**config.mk**
```make
export PLATFORM = ihp-sg13g2
export DESIGN_NAME = st_event_scheduler
export DESIGN_NICKNAME = d
export VERILOG_FILES = /design/src/rtl/st_event_scheduler.sv
export SDC_FILE = /design/constraint.sdc
export NUM_CORES = 1
export LEC_CHECK = 0
export BUFFER_PORTS_ARGS = -buffer_cell sg13g2_buf_1
export CAP_MARGIN = 10
export CORE_ASPECT_RATIO = 0.8
export CORE_MARGIN = 22
export CORE_UTILIZATION = 30
export CTS_BUF_LIST = sg13g2_buf_4
export DETAILED_ROUTE_END_ITERATION = 8
export HOLD_SLACK_MARGIN = 0.05
export SYNTH_ARGS = -nofsm -noshare
export SYNTH_HDL_FRONTEND = slang
export SYNTH_SLANG_ARGS = --single-unit
export TNS_END_PERCENT = 50
```
**constraint.sdc**
```tcl
create_clock -name clk -period 5.3 [get_ports clk]
set_input_delay 0.53 -clock clk [delete_from_list [all_inputs] [get_ports clk]]
set_output_delay 0.53 -clock clk [all_outputs]
set_load 0.02 [all_outputs]
```
**src/rtl/st_event_scheduler.sv**
```systemverilog
// st_event_scheduler: timestamps detector edges, rate-limits them and queues one event per cycle round-robin
module st_event_scheduler #(
  parameter int NCH     = 4,
  parameter int TS_W    = 16,
  parameter int HOLDOFF = 1000,
  parameter int DEPTH   = 8
) (
  input  logic                   clk,
  input  logic                   rst_n,
  input  logic [NCH-1:0]         det_in,
  input  logic                   clr,
  output logic                   ev_valid,
  input  logic                   ev_ready,
  output logic [$clog2(NCH)-1:0] ev_chan,
  output logic [TS_W-1:0]        ev_ts,
  output logic                   ev_ovf,
  output logic [NCH-1:0]         fault_flag,
  output logic [7:0]             drop_cnt
);
  localparam int CW = $clog2(NCH);
  localparam int HW = $clog2(HOLDOFF + 1);
  localparam int AW = $clog2(DEPTH);
  localparam int EW = CW + TS_W + 1;

  logic [TS_W-1:0] ts;
  logic [NCH-1:0]  det_q, pend, ovf, rise, gsel, merge;
  logic [TS_W-1:0] ts_c [NCH];
  logic [HW-1:0]   hold [NCH];
  logic [CW-1:0]   nxt, gidx;
  logic            gnt, full, pop;
  logic [8:0]      drop_sum;
  logic [EW-1:0]   mem [DEPTH];
  logic [EW-1:0]   push_d, head_n;
  logic [AW-1:0]   rd, wr, rd_n;
  logic [AW:0]     cnt, cnt_n;

  assign rise     = det_in & ~det_q;
  assign full     = cnt == (AW+1)'(DEPTH);
  assign pop      = ev_valid & ev_ready;
  assign gsel     = gnt ? NCH'(1) << gidx : '0;
  assign merge    = rise & pend & ~gsel;
  assign drop_sum = {1'b0, drop_cnt} + 9'($countones(merge));
  assign push_d   = {gidx, ts_c[gidx], ovf[gidx]};
  assign rd_n     = rd + AW'(pop);
  assign cnt_n    = cnt + (AW+1)'(gnt) - (AW+1)'(pop);
  assign head_n   = cnt == (AW+1)'(pop) ? push_d : mem[rd_n];

  // Round-robin pick: scan from the far end so the channel nearest nxt wins
  always_comb begin
    gnt  = 1'b0;
    gidx = '0;
    for (int k = NCH - 1; k >= 0; k--)
      if (pend[(int'(nxt) + k) % NCH] && !full && !clr) begin
        gnt  = 1'b1;
        gidx = CW'((int'(nxt) + k) % NCH);
      end
  end

  // Per-channel capture, merge and holdoff state; a channel in its grant cycle ignores its own rise
  always_ff @(posedge clk or negedge rst_n)
    if (!rst_n) begin
      ts         <= '0;
      det_q      <= '0;
      pend       <= '0;
      ovf        <= '0;
      nxt        <= '0;
      fault_flag <= '0;
      drop_cnt   <= '0;
      for (int i = 0; i < NCH; i++) begin
        ts_c[i] <= '0;
        hold[i] <= '0;
      end
    end else begin
      ts    <= ts + 1'b1;
      det_q <= det_in;
      if (clr) begin
        pend       <= '0;
        ovf        <= '0;
        fault_flag <= '0;
        drop_cnt   <= '0;
        for (int i = 0; i < NCH; i++) hold[i] <= '0;
      end else begin
        fault_flag <= fault_flag | rise;
        drop_cnt   <= drop_sum[8] ? 8'hff : drop_sum[7:0];
        if (gnt) nxt <= CW'((int'(gidx) + 1) % NCH);
        for (int i = 0; i < NCH; i++)
          if (gsel[i]) begin
            pend[i] <= 1'b0;
            hold[i] <= HW'(HOLDOFF);
          end else if (hold[i] != '0) hold[i] <= hold[i] - 1'b1;
          else if (rise[i] && pend[i]) ovf[i] <= 1'b1;
          else if (rise[i]) begin
            pend[i] <= 1'b1;
            ts_c[i] <= ts;
            ovf[i]  <= 1'b0;
          end
      end
    end

  // Event FIFO with a registered head that keeps its last contents while empty
  always_ff @(posedge clk or negedge rst_n)
    if (!rst_n) begin
      rd       <= '0;
      wr       <= '0;
      cnt      <= '0;
      ev_valid <= 1'b0;
      ev_chan  <= '0;
      ev_ts    <= '0;
      ev_ovf   <= 1'b0;
      for (int i = 0; i < DEPTH; i++) mem[i] <= '0;
    end else if (clr) begin
      rd       <= '0;
      wr       <= '0;
      cnt      <= '0;
      ev_valid <= 1'b0;
    end else begin
      if (gnt) begin
        mem[wr] <= push_d;
        wr      <= wr + 1'b1;
      end
      rd       <= rd_n;
      cnt      <= cnt_n;
      ev_valid <= cnt_n != '0;
      if (cnt_n != '0) {ev_chan, ev_ts, ev_ovf} <= head_n;
    end
endmodule

```
Yosys cells after proc, flatten, opt, wreduce, memory -nomap -nowiden. Cells that the tools add are included.

Register bits after elaboration: 328. Input bits: 8. Logic and storage cells: 240.

$add $sub $neg: 17. $lt $le $gt $ge: 9. Eq/ne operators: 18. Shift operators: 1. Muxes and demuxes: 83. Bitwise gates (word level): 26. Reductions and logical operators: 50.

Operators with widths (count): $bwmux W152 (1); $mux W10 (8); $mux W19 (4); $bmux W19 S3 (1); $demux W19 S3 (1); $mux W1 (45); $mux W40 (1); $reduce_bool A10 Y1 (4); $sub A10 B1 Y10 const B (4); $reduce_bool A3 Y1 (12); $bmux W16 S2 (1); $mux W16 (2); $ne A3 B3 Y1 const B (8); $reduce_and A3 Y1 (8); $mux W4 (5); $reduce_and A5 Y1 (4); $add A16 B1 Y16 const B (1); $mux W8 (2); $ne A2 B2 Y1 const B (8); $logic_and A1 B1 Y1 (13); $not A1 Y1 (13); $and A4 B4 Y4 (3); $lt A3 B4 Y1 const B (3); $bmux W1 S2 (5); other kinds (29) (47).

Depth between registers and ports, before layout. Gate-level depths: netlist of the first run.

Word-level depth: 21. Gate-level depth with buffers: 13. Mapped depth without buffers: 9.

Worst setup path before layout of the first run. OpenSTA, ideal clock, no wires.

Path kind: input to register. Start: input ev_ready. End: register ev_ovf. Library setup time: 0.122 ns. Arrival time: 1.928 ns. Data required time: 5.178 ns. Path slack: 3.250 ns. Stages on the path: 9. Buffers on the path: 3. Cells stage by stage: nand4_1 -> xor2_1 -> buf_1 -> buf_2 -> buf_1 -> mux4_1 -> a21oi_1 -> a21oi_1 -> mux2_1.

Cells in the longest elaborated chain, start to end: 7. Elaborated cells on any way between the ends: 11. Classes of those cells: add/sub (2); eq/ne (1); mux (4); bitwise (2); reduce/logical (2).

Ends and longest elaborated chain: start: declaration (line 13) `input logic ev_ready,`; $and A1 B1 Y1 * (line 39) `assign pop = ev_valid & ev_ready;`; $add A3 B1 Y3 (line 44) `assign rd_n = rd + AW'(pop);`; $not A3 Y4 (not written as such) (line 46) `assign head_n = cnt == (AW+1)'(pop) ? push_d : mem[rd_n];`; $bmux W19 S3 (line 46); $mux W19 (not written as such) (2 in a row) (line 46); $mux W19 (line 46); end signal: assignment (line 124) `if (cnt_n != '0) {ev_chan, ev_ts, ev_ovf} <= head_n;`; end: declaration (line 16) `output logic ev_ovf,`.

Mark *: on every way between the ends. The rest lies on a longest branch, timed or not. The select of a mux whose other input is x is not followed. A chain may end at the register's enable or synchronous reset.

Worst setup path after layout of the first run.
Start: register pend[0]. End: register mem[121] in the netlist's numbering.

Cells in the longest elaborated chain, start to end: 14. Elaborated cells on any way between the ends: 33. Classes of those cells: mux (23); bitwise (1); reduce/logical (9).

Ends and longest elaborated chain: start: declaration (line 26) `logic [NCH-1:0] det_q, pend, ovf, rise, gsel, merge;`; start signal: assignment (line 64) `pend <= '0;`; start signal: assignment (line 77) `pend <= '0;`; start signal: indexed assignment (line 88) `pend[i] <= 1'b0;`; $bmux W1 S2 (line 53) `if (pend[(int'(nxt) + k) % NCH] && !full && !clr) begin`; $mux W1 (not written as such) (2 in a row) (line 53); $logic_and A1 B1 Y1 (2 in a row) (line 53); $mux W2 (4 in a row) (line 53); $not A2 Y3 (not written as such) (line 43) `assign push_d = {gidx, ts_c[gidx], ovf[gidx]};`; $bmux W16 S2 (line 43); $mux W16 (not written as such) (2 in a row) (line 43); $bwmux W152 (line 118) `mem[wr] <= push_d;`; end signal: indexed assignment (line 118); end: declaration (line 32) `logic [EW-1:0] mem [DEPTH];`.

Parallel ways exist; a longest one is shown, timed or not. The select of a mux whose other input is x is not followed.

==> metrics.md, run 1 <==
| Metric | Value |
|---|---|
| Status | `complete, no violations` |
| Final WL | `~46000 µm` |
| Fin util | `about a third` |
| Final nets | `1360` |
| Data required time of the worst path | `5590 ps` |
| Critical path's top delay family | `buffers and inverters` |
| RR Startpoint | `pend[0]` |
| Final number of hold-violating endpoints | `0` |
| Setup WS pre-CTS | `~2500 ps` |
| Die span in x | `386 µm` |
| Hold Crit Class | `input pin to register` |
| Synth warn | `1` |
| HPWL after DPL | `33800 µm` |
| Max-cap viol count | `0` |
| R2r worst-path depth | `9` |
| Post-route clock period utilization | `between 50% and 60%` |
| Crit path kind | `register to register` |
| DP Area | `0.0283 mm²` |
| Syn_nets | `1225` |
| Max Fclk | `371 MHz` |
| Clock Latency Late Sink | `420 ps` |
| Slew HR | `about three fifths` |
| Flop pwr share | `62.2%` |
| Sequential element share of the synthesized area | `57.2%` |
| Clock slew at reported path FFs | `50 ps` |
| Final worst setup slack | `2600 ps` |
| Final setup viols | `0` |
| Worst path depth | `9` |
| Crit. End Element | `register` |
| CTS Buf Count | `65` |
| Worst path most repeated cell | `buf_1` |
| Num Clock Sinks | `approximately 330` |
| Leak pwr | `4130 nW` |
| Layout area overhead | `5.11%` |
| Bufs and invs on worst path | `4` |
| CTS resizes | `0` |
| Tapcells | `0` |
| Cts-stage hold buffer count | `0` |
| # diodes | `0` |
| Core area | `0.0930 mm²` |
| Type of origin of the critical path | `register` |
| Clock buffer depth | `3` |
| GRT Overall Usage | `4.91%` |
| Global-route wire length before repair | `approximately 73000 µm` |
| Remaining DRCs | `0` |
| Clk_skew | `26.9 ps` |
| Port Buf Inserts | `39` |
| Sequential cell area | `roughly 0.016 mm²` |
| Via/cell ratio | `between 6 and 7` |
| Area of the multi-input gates | `0.0108 mm²` |
| Switching share of power | `a little under a quarter` |
| Root Buffer | `buf_4` |
| Fraction of layout cells with a size suffix above 1 | `7.49%` |
| Vias in the first global route | `10400` |
| Worst Hold Path Cells | `1` |
| CP Max Fanout | `8` |
| Hold endpoint | `det_q[2]` |
| Synth Instances | `1217` |
| Period minus WS final | `2700 ps` |
| Max incr delay on CP | `430 ps` |
| Maximum VDD drop | `2.61 mV` |
| Filler Cell Count | `roughly 6000` |
| Prevailing post-synth register cell | `dfrbpq_1` |
| Postcts setup bufs | `0` |
| Pint | `between 0.004 and 0.005 W` |
| Ports | `40` |
| Initial DRT Pass Iterations | `4` |
| Combinational Power Share | `20.6%` |
| PD cells | `215 mW/mm²` |
| Via count | `9462` |
| Least-Margin Pin Slew | `between 900 and 1000 ps` |
| Hold Crit Start | `det_in[2]` |
| Antenna viol nets, final | `0` |
| Synthesized flop and latch total | `~330` |
| Commonest non-fill, non-tap cell in the layout | `dfrbpq_1` |
| Unrepaired setup endpoints after global routing | `false` |
| Area contributors post-synth | `dfrbpq_1 (57%), mux2_1 (14%), mux4_1 (7.5%)` |
| Final instance area | `0.0295 mm²` |
| RR Endpoint | `mem[121]` |
| Synth top area share | `57.2%` |
| Yosys cell types | `40` |
| Starting Density | `30.2%` |
| Flop2flop setup slack | `2600 ps` |
| H-tree Lvls | `3` |
| Cell row count | `a little over 70` |
| Net switching power | `about 0.0014 W` |
| Crit path max-delay cell type | `buf_1` |
| Die area | `0.123 mm²` |
| Max-fanout violation count | `0` |
| Critical path launch point | `pend[0]` |
| Overflow after GRT | `0` |
| Wire per inst | `33.5 µm` |
| Synth Cell Area | `0.0281 mm²` |
| Mean Syn Cell Area | `23.1 µm²` |
| Routability cong. | `0.460` |
| Most frequent cells in the layout | `dfrbpq_1 (328), mux2_1 (222), buf_1 (182), a21oi_1 (85), buf_4 (65)` |
| Arr. time, crit path | `2990 ps` |
| Post-synth top area cell | `dfrbpq_1` |
| Share of power burned in the clock network | `around 17%` |
| CP cell instances | `buf_1 -> and2_2 -> o21ai_1 -> and4_1 -> buf_1 -> buf_1 -> mux4_1 -> buf_1 -> mux2_1` |
| Die H | `318 µm` |
| Largest net degree at the start of global routing | `9` |
| Antenna violations before repair | `0` |
| DRT iter0 DRCs | `371` |
| CTS tree | `done` |
| Total negative slack | `0 ps` |
| Number of max-slew violations in the final report | `0` |
-- final cells by class --
type	count	share of cell area [%]
sequential	328	54.4
multi-input combinational	752	36.6
timing repair buffer	182	4.47
clock buffer	65	3.20
clock inverter	39	0.848
inverter	23	0.430
-- layer usage --
layer	routed length, µm	global-route usage, %	vias to the layer above
Metal3	21700	8.34	76
Metal2	24400	11.6	4464
Metal4	352	0.0205	0
Metal5	0	0	-
Metal1	-	-	4922
-- cells by family after synthesis --
group           synth area share [%]
flops                           57.2
buf+inv                         4.30
simple gates                    9.19
compound gates                  5.38
xor+xnor                        2.12
mux                             21.8
-- through the flow --
stage	instances	hold slack, ps	total power, W
after floorplan	1217	262	0.00497
after global placement	1285	272	0.00526
after detailed placement	1285	277	0.00529
after CTS	1389	173	0.00635
after global routing	1389	134	0.00659
final	1389	206	0.00633
-- Yosys cell counts (2+ instances only) --
master / n
dfrbpq_1: 328
mux2_1: 222
a21oi_1: 85
buf_1: 73
nor2_1: 60
mux4_1: 55
o21ai_1: 50
nand2_1: 46
nor2b_1: 45
xnor2_1: 27
nor3_1: 25
buf_2: 24
inv_1: 22
nand2b_1: 17
nand3_1: 16
xor2_1: 14
nor3_2: 11
a21o_1: 10
buf_4: 10
a221oi_1: 7
and2_1: 6
and4_1: 6
buf_8: 6
nand3b_1: 6
or3_1: 6
and3_1: 5
nand2b_2: 5
nand4_1: 5
or4_1: 5
a22oi_1: 4
nand2_2: 3
or2_1: 3
nor2b_2: 2
nor4_1: 2
-- state kept, by name, summed over array words and instances (netlist names) --
| register | count |
|---|---|
| fault_flag | 4 |
| mem | 152 |
| ts_c | 64 |
| rd | 3 |
| ev_valid | 1 |
| nxt | 2 |
| cnt | 4 |
| ev_ovf | 1 |
| det_q | 4 |
| ovf | 4 |
| pend | 4 |
| hold | 40 |
| ev_ts | 16 |
| ts | 16 |
| drop_cnt | 8 |
| ev_chan | 2 |
| wr | 3 |
-- power groups by stage --
stage	sequential, W	combinational [W]	clock [W]
after global placement	0.00398	0.00129	0
final	0.00394	0.00130	0.00109
after detailed placement	0.00398	0.00131	0
after floorplan	0.00396	0.00101	0
after global routing	0.00396	0.00144	0.00119
after CTS	0.00394	0.00132	0.00109
-- worst max-delay path by stage --
stage / to / slack, ps
finish: mem[121] / 2600
detailed placement: ev_ts[11] / 2470
floorplan: ev_ovf / 3250
CTS: mem[50] / 2580
global route: mem[50] / 2420
global placement: ev_ts[3] / 2520
No activity file was read; power rests on OpenSTA's default activity.
==> run 2: changes to the inputs <==
==> constraint.sdc (replaced) <==
create_clock -name clk -period 2.8 [get_ports clk]
set_input_delay 0.28 -clock clk [delete_from_list [all_inputs] [get_ports clk]]
set_output_delay 0.28 -clock clk [all_outputs]
set_load 0.02 [all_outputs]
==> metrics.md, run 2 (synthesis gave the netlist of run 1 again) <==
| Metric | Value |
|---|---|
| Via/cell ratio | `6.79` |
| Most frequent cells in the layout | `dfrbpq_1 (328), mux2_1 (222), buf_1 (190), a21oi_1 (85), buf_4 (85)` |
| Die span in x | `386 µm` |
| Crit path max-delay cell type | `and4_1` |
| Crit. End Element | `register` |
| Status | `finished, violations left` |
| DRT iter0 DRCs | `about 430` |
| Cts-stage hold buffer count | `4` |
| Vias in the first global route | `between 10000 and 15000` |
| Max-fanout violation count | `1` |
| Initial DRT Pass Iterations | `4` |
| Leak pwr | `4100 nW` |
| Biggest regs | `mem: 152 flops, ts_c: 64 flops, hold: 40 flops` |
| Layout area overhead | `6.52%` |
| Arr. time, crit path | `2640 ps` |
| Post-route clock period utilization | `83.2%` |
| Core area | `0.0930 mm²` |
| Final WL | `46600 µm` |
| Final instance area | `~0.03 mm²` |
| HPWL after DPL | `approximately 34000 µm` |
| Commonest non-fill, non-tap cell in the layout | `dfrbpq_1` |
| Starting Density | `a little under a third` |
| Clock slew at reported path FFs | `40 ps` |
| Unrepaired setup endpoints after global routing | `false` |
| Clock buffer depth | `3` |
| Routability cong. | `around 0.45` |
| Max Fclk | `429 MHz` |
| Wire per inst | `roughly 33 µm` |
| Period minus WS final | `2330 ps` |
| DP Area | `~0.029 mm²` |
| Clock Latency Late Sink | `approximately 440 ps` |
| Ports | `40` |
| Final setup viols | `0` |
| Least-Margin Pin Slew | `between 500 and 600 ps` |
| Antenna viol nets, final | `0` |
| Violated checks | `max-fanout violations` |
| Max-cap viol count | `0` |
| Die H | `between 300 and 400 µm` |
| CTS Buf Count | `75` |
| Final nets | `roughly 1400` |
| Largest register FFs | `152` |
| Fin util | `32.2%` |
| CP cell instances | `buf_1 -> inv_2 -> o21ai_1 -> and4_1 -> nand2_2 -> nand2b_2 -> or4_1 -> buf_1 -> mux2_1` |
| Root Buffer | `buf_4` |
| Slew HR | `80.0%` |
| Overflow after GRT | `0` |
| Largest net degree at the start of global routing | `17` |
| CTS tree | `done` |
| Remaining DRCs | `0` |
| Clk_skew | `16.1 ps` |
| Hold Crit Class | `input pin to register` |
| Number of max-slew violations in the final report | `0` |
| Maximum VDD drop | `4.04 mV` |
| Postcts setup bufs | `0` |
| Num Clock Sinks | `between 300 and 400` |
| # diodes | `0` |
| Antenna violations before repair | `0` |
| Die area | `about 0.12 mm²` |
| Global-route wire length before repair | `73300 µm` |
| Port Buf Inserts | `39` |
| Max incr delay on CP | `440 ps` |
| CTS resizes | `0` |
| Cell row count | `72` |
| Crit path kind | `register to register` |
| GRT Overall Usage | `around 5%` |
| Tapcells | `0` |
| Via count | `9613` |
| H-tree Lvls | `4` |
| Worst path most repeated cell | `buf_1` |
| Fraction of layout cells with a size suffix above 1 | `8.83%` |
| Overall power | `0.0122 W` |
| Data required time of the worst path | `3120 ps` |
| Type of origin of the critical path | `register` |
| Largest Register | `mem` |
| Final number of hold-violating endpoints | `0` |
| PD cells | `408 mW/mm²` |
| CP Max Fanout | `8` |
| Total negative slack | `0 ps` |
-- run 2: cell count changes in the layout (fill, tap and decap cells not counted) --
cell,change
inv_2,-5
dlygate4sd3_1,+4
inv_1,-6
buf_2,+8
buf_1,+8
inv_4,-2
buf_4,+20
-- run 2: routing by layer --
layer | vias up | wire [µm] | share of wire (%) | track usage (%)
Metal1 | 4998 | - | - | -
Metal2 | 4513 | 25100 | 54 | 12.1
Metal3 | 98 | 20900 | 45 | 8.08
Metal4 | 4 | 564 | 1.2 | 0
Metal5 | - | 12 | 0.026 | 0
-- run 2: worst max-delay path: cells and delay by family (launching register included) --
kind	cells	cell delay (ps)
buffers and inverters	3	470
muxes	1	200
and+or+nand+nor	4	1060
DFF	1	230
AOI/OAI and AO/OA	1	240
-- run 2: final cells by class --
| class | count | area [µm²] |
|---|---|---|
| Clock buffer | 81 | 1180 |
| Timing Repair Buffer | 206 | 1570 |
| Sequential cell | 328 | 16100 |
| Fill cell | 5850 | 63100 |
| Multi-Input combinational cell | 752 | 10800 |
| Inverter | 23 | 127 |
| Clock inverter | 26 | 160 |
-- run 2: through the flow --
| stage | setup slack, ps | cells | hold WS, ps |
|---|---|---|---|
| finish | 472 | 1416 | 119 |
| global route | 303 | 1416 | 82.6 |
| CTS | 471 | 1416 | 96.6 |
| detailed placement | 523 | 1305 | 279 |
| global placement | 604 | 1305 | 271 |
| floorplan | 1000 | 1217 | 262 |
-- run 2: power by group --
group,internal [W],switching [W],total (W)
registers,0.00718,0.000262,0.00744
logic,0.00117,0.00134,0.00251
clock network,0.00110,0.00115,0.00225
total,0.00944,0.00275,0.0122
-- run 2: worst paths after layout --
check                           startpoint  endpoint  slack (ps)  depth (start not counted)
worst max-delay path               pend[1]   ts_c[1]         470                          9
worst min-delay path                   clr    cnt[2]         120                          2
min in group asynchronous            rst_n    ovf[1]         300                          2
max in group asynchronous            rst_n  mem[108]        1710                          5
worst min register to register    mem[150]  mem[150]         290                          2
worst max register to register     pend[1]   ts_c[1]         470                          9
==> run 3: changes to the inputs <==
==> constraint.sdc (replaced) <==
create_clock -name clk -period 2.38 [get_ports clk]
set_input_delay 0.238 -clock clk [delete_from_list [all_inputs] [get_ports clk]]
set_output_delay 0.238 -clock clk [all_outputs]
set_load 0.02 [all_outputs]
==> metrics.md, run 3 (synthesis gave the netlist of run 1 again) <==
| Metric | Value |
|---|---|
| # diodes | `0` |
| Final setup viols | `0` |
| Worst Hold Path Cells | `4` |
| Largest net degree at the start of global routing | `17` |
| Antenna violations before repair | `0` |
| Critical path's top delay family | `compound AO/OA/AOI/OAI gates` |
| DRT iter0 DRCs | `about 370` |
| Starting Density | `30.2%` |
| Postcts setup bufs | `0` |
| Metal4 Resource Use GR | `0.160%` |
| Placed cell count | `1311` |
| Type of origin of the critical path | `register` |
| Hold Crit Class | `input pin to register` |
| Grt Metal3 use | `under 10%` |
| Largest Register | `mem` |
| Antenna viol nets, final | `0` |
| Number of max-slew violations in the final report | `0` |
| Hold Crit Start | `clr` |
| Max-cap viol count | `0` |
| Final instance area | `0.0300 mm²` |
| Grt Metal2 use | `a little under an eighth` |
| Global-route wire length before repair | `~73000 µm` |
| Cell Count, Final, Fillers Out | `1421` |
| Commonest non-fill, non-tap cell in the layout | `dfrbpq_1` |
| Tapcells | `0` |
| Crit. End Element | `register` |
| HPWL after DPL | `34300 µm` |
| Remaining DRCs | `0` |
| Cell row count | `between 70 and 80` |
| Clock Latency Late Sink | `around 430 ps` |
| Die span in x | `around 390 µm` |
| Least-Margin Pin Slew | `roughly 370 ps` |
| Core area | `0.0930 mm²` |
| Wire per inst | `32.7 µm` |
| Hold endpoint | `nxt[0]` |
| CTS tree | `done` |
| Final WL | `46500 µm` |
| Unrepaired setup endpoints after global routing | `false` |
| Biggest regs | `mem: 152 flops, ts_c: 64 flops, hold: 40 flops` |
| Most frequent cells in the layout | `dfrbpq_1 (328), mux2_1 (222), buf_1 (181), a21oi_1 (85), buf_4 (83)` |
| Detail Route Metal4 WL | `653 µm` |
| RR Startpoint | `pend[1]` |
| Arr. time, crit path | `about 2400 ps` |
| Flop2flop setup slack | `270 ps` |
| Violated checks | `max-fanout violations` |
| CP Max Fanout | `7` |
| Die area | `0.123 mm²` |
| Routability cong. | `between 0.4 and 0.5` |
| RR Endpoint | `drop_cnt[6]` |
| Total negative slack | `0 ps` |
| Initial DRT Pass Iterations | `4` |
| Largest register FFs | `152` |
| Leak pwr | `4090 nW` |
| Slew HR | `approximately 85%` |
| Port Buf Inserts | `39` |
| Most crowded layer after global routing | `Metal2` |
| Die H | `318 µm` |
| H-tree Lvls | `4` |
| Overflow after GRT | `0` |
| Metal2 Wirelength | `between 20000 and 25000 µm` |
| Max Fclk | `474 MHz` |
| Ports | `40` |
| Vias in the first global route | `about 11000` |
| Clock buffer depth | `3` |
| Bufs and invs on worst path | `3` |
| Status | `finished, violations left` |
| CTS Buf Count | `74` |
| CP cell instances | `buf_1 -> inv_2 -> o21ai_1 -> nand3_1 -> a221oi_1 -> a21o_1 -> a22oi_1 -> o21ai_1 -> buf_1 -> nand3_1 -> mux2_1` |
| Clk_skew | `19.2 ps` |
| Final number of hold-violating endpoints | `0` |
| Num Clock Sinks | `328` |
| Root Buffer | `buf_4` |
| Layout area overhead | `6.80%` |
| R2r worst-path depth | `11` |
| Period minus WS final | `roughly 2100 ps` |
| Final nets | `1399` |
| WL Metal3 | `21200 µm` |
| Max incr delay on CP | `about 260 ps` |
| PD cells | `479 mW/mm²` |
| Clock slew at reported path FFs | `approximately 40 ps` |
| Data required time of the worst path | `2690 ps` |
| Post-route clock period utilization | `88.7%` |
| Crit path max-delay cell type | `a221oi_1` |
| GRT Overall Usage | `about 5.0%` |
| Max-fanout violation count | `1` |
| Crit path kind | `register to register` |
| Maximum VDD drop | `4.90 mV` |
| DP Area | `between 0.02 and 0.03 mm²` |
| Fraction of layout cells with a size suffix above 1 | `9.71%` |
| Via/cell ratio | `6.71` |
| Via count | `9529` |
## run 3: worst max path at each step
stage	start	endpoint	slack [ps]	cells after the start
2_1_floorplan	ev_valid	ev_ovf	590	9
3_3_place_gp	ev_ready	ev_ts[0]	360	10
3_5_place_dp	pend[1]	drop_cnt[2]	310	11
4_1_cts	pend[1]	drop_cnt[6]	300	11
5_1_grt	pend[1]	drop_cnt[6]	100	11
6_report	pend[1]	drop_cnt[6]	270	11
## run 3: through the flow
step	power [W]	util [%]	hold slack (ps)	worst slack (ps)
after detailed placement	0.0119	30.8	276	314
final	0.0144	32.2	154	268
after global placement	0.0118	30.8	272	364
after CTS	0.0144	32.2	124	303
after floorplan	0.0111	-	262	594
after global routing	0.0150	32.2	106	98.3
## run 3: report_power, final
| group | internal [W] | total [W] | switching, W |
|---|---|---|---|
| clock | 0.00128 | 0.00263 | 0.00134 |
| combinational | 0.00142 | 0.00298 | 0.00157 |
| sequential | 0.00844 | 0.00876 | 0.000316 |
## run 3: worst register-to-register path: cells and delay by family (launching register included)
kind / cells / stage delay, ps
flip-flops: 1 / 200
AND/OR/NAND/NOR: 2 / 300
buffers and inverters: 3 / 420
multiplexers: 1 / 160
AO/OA/AOI/OAI: 5 / 930
## run 3: final cells by class
type	instances	area [µm²]
fill	5857	63000
sequential	328	16100
multi-input combinational	752	10800
timing repair buffer	212	1660
clock buffer	81	1180
clock inverter	25	151
inverter	23	127
## run 3: metal layers
layer | up-vias | part of all wire (%)
Metal1 | 5002 | -
Metal2 | 4443 | 53
Metal3 | 84 | 46
Metal4 | 0 | 1.4
Metal5 | - | 0
## run 3: timing repair
action	CTS	global route
gates resized for setup	0	0
hold buffers	4	0
endpoints found under the hold margin	5	0
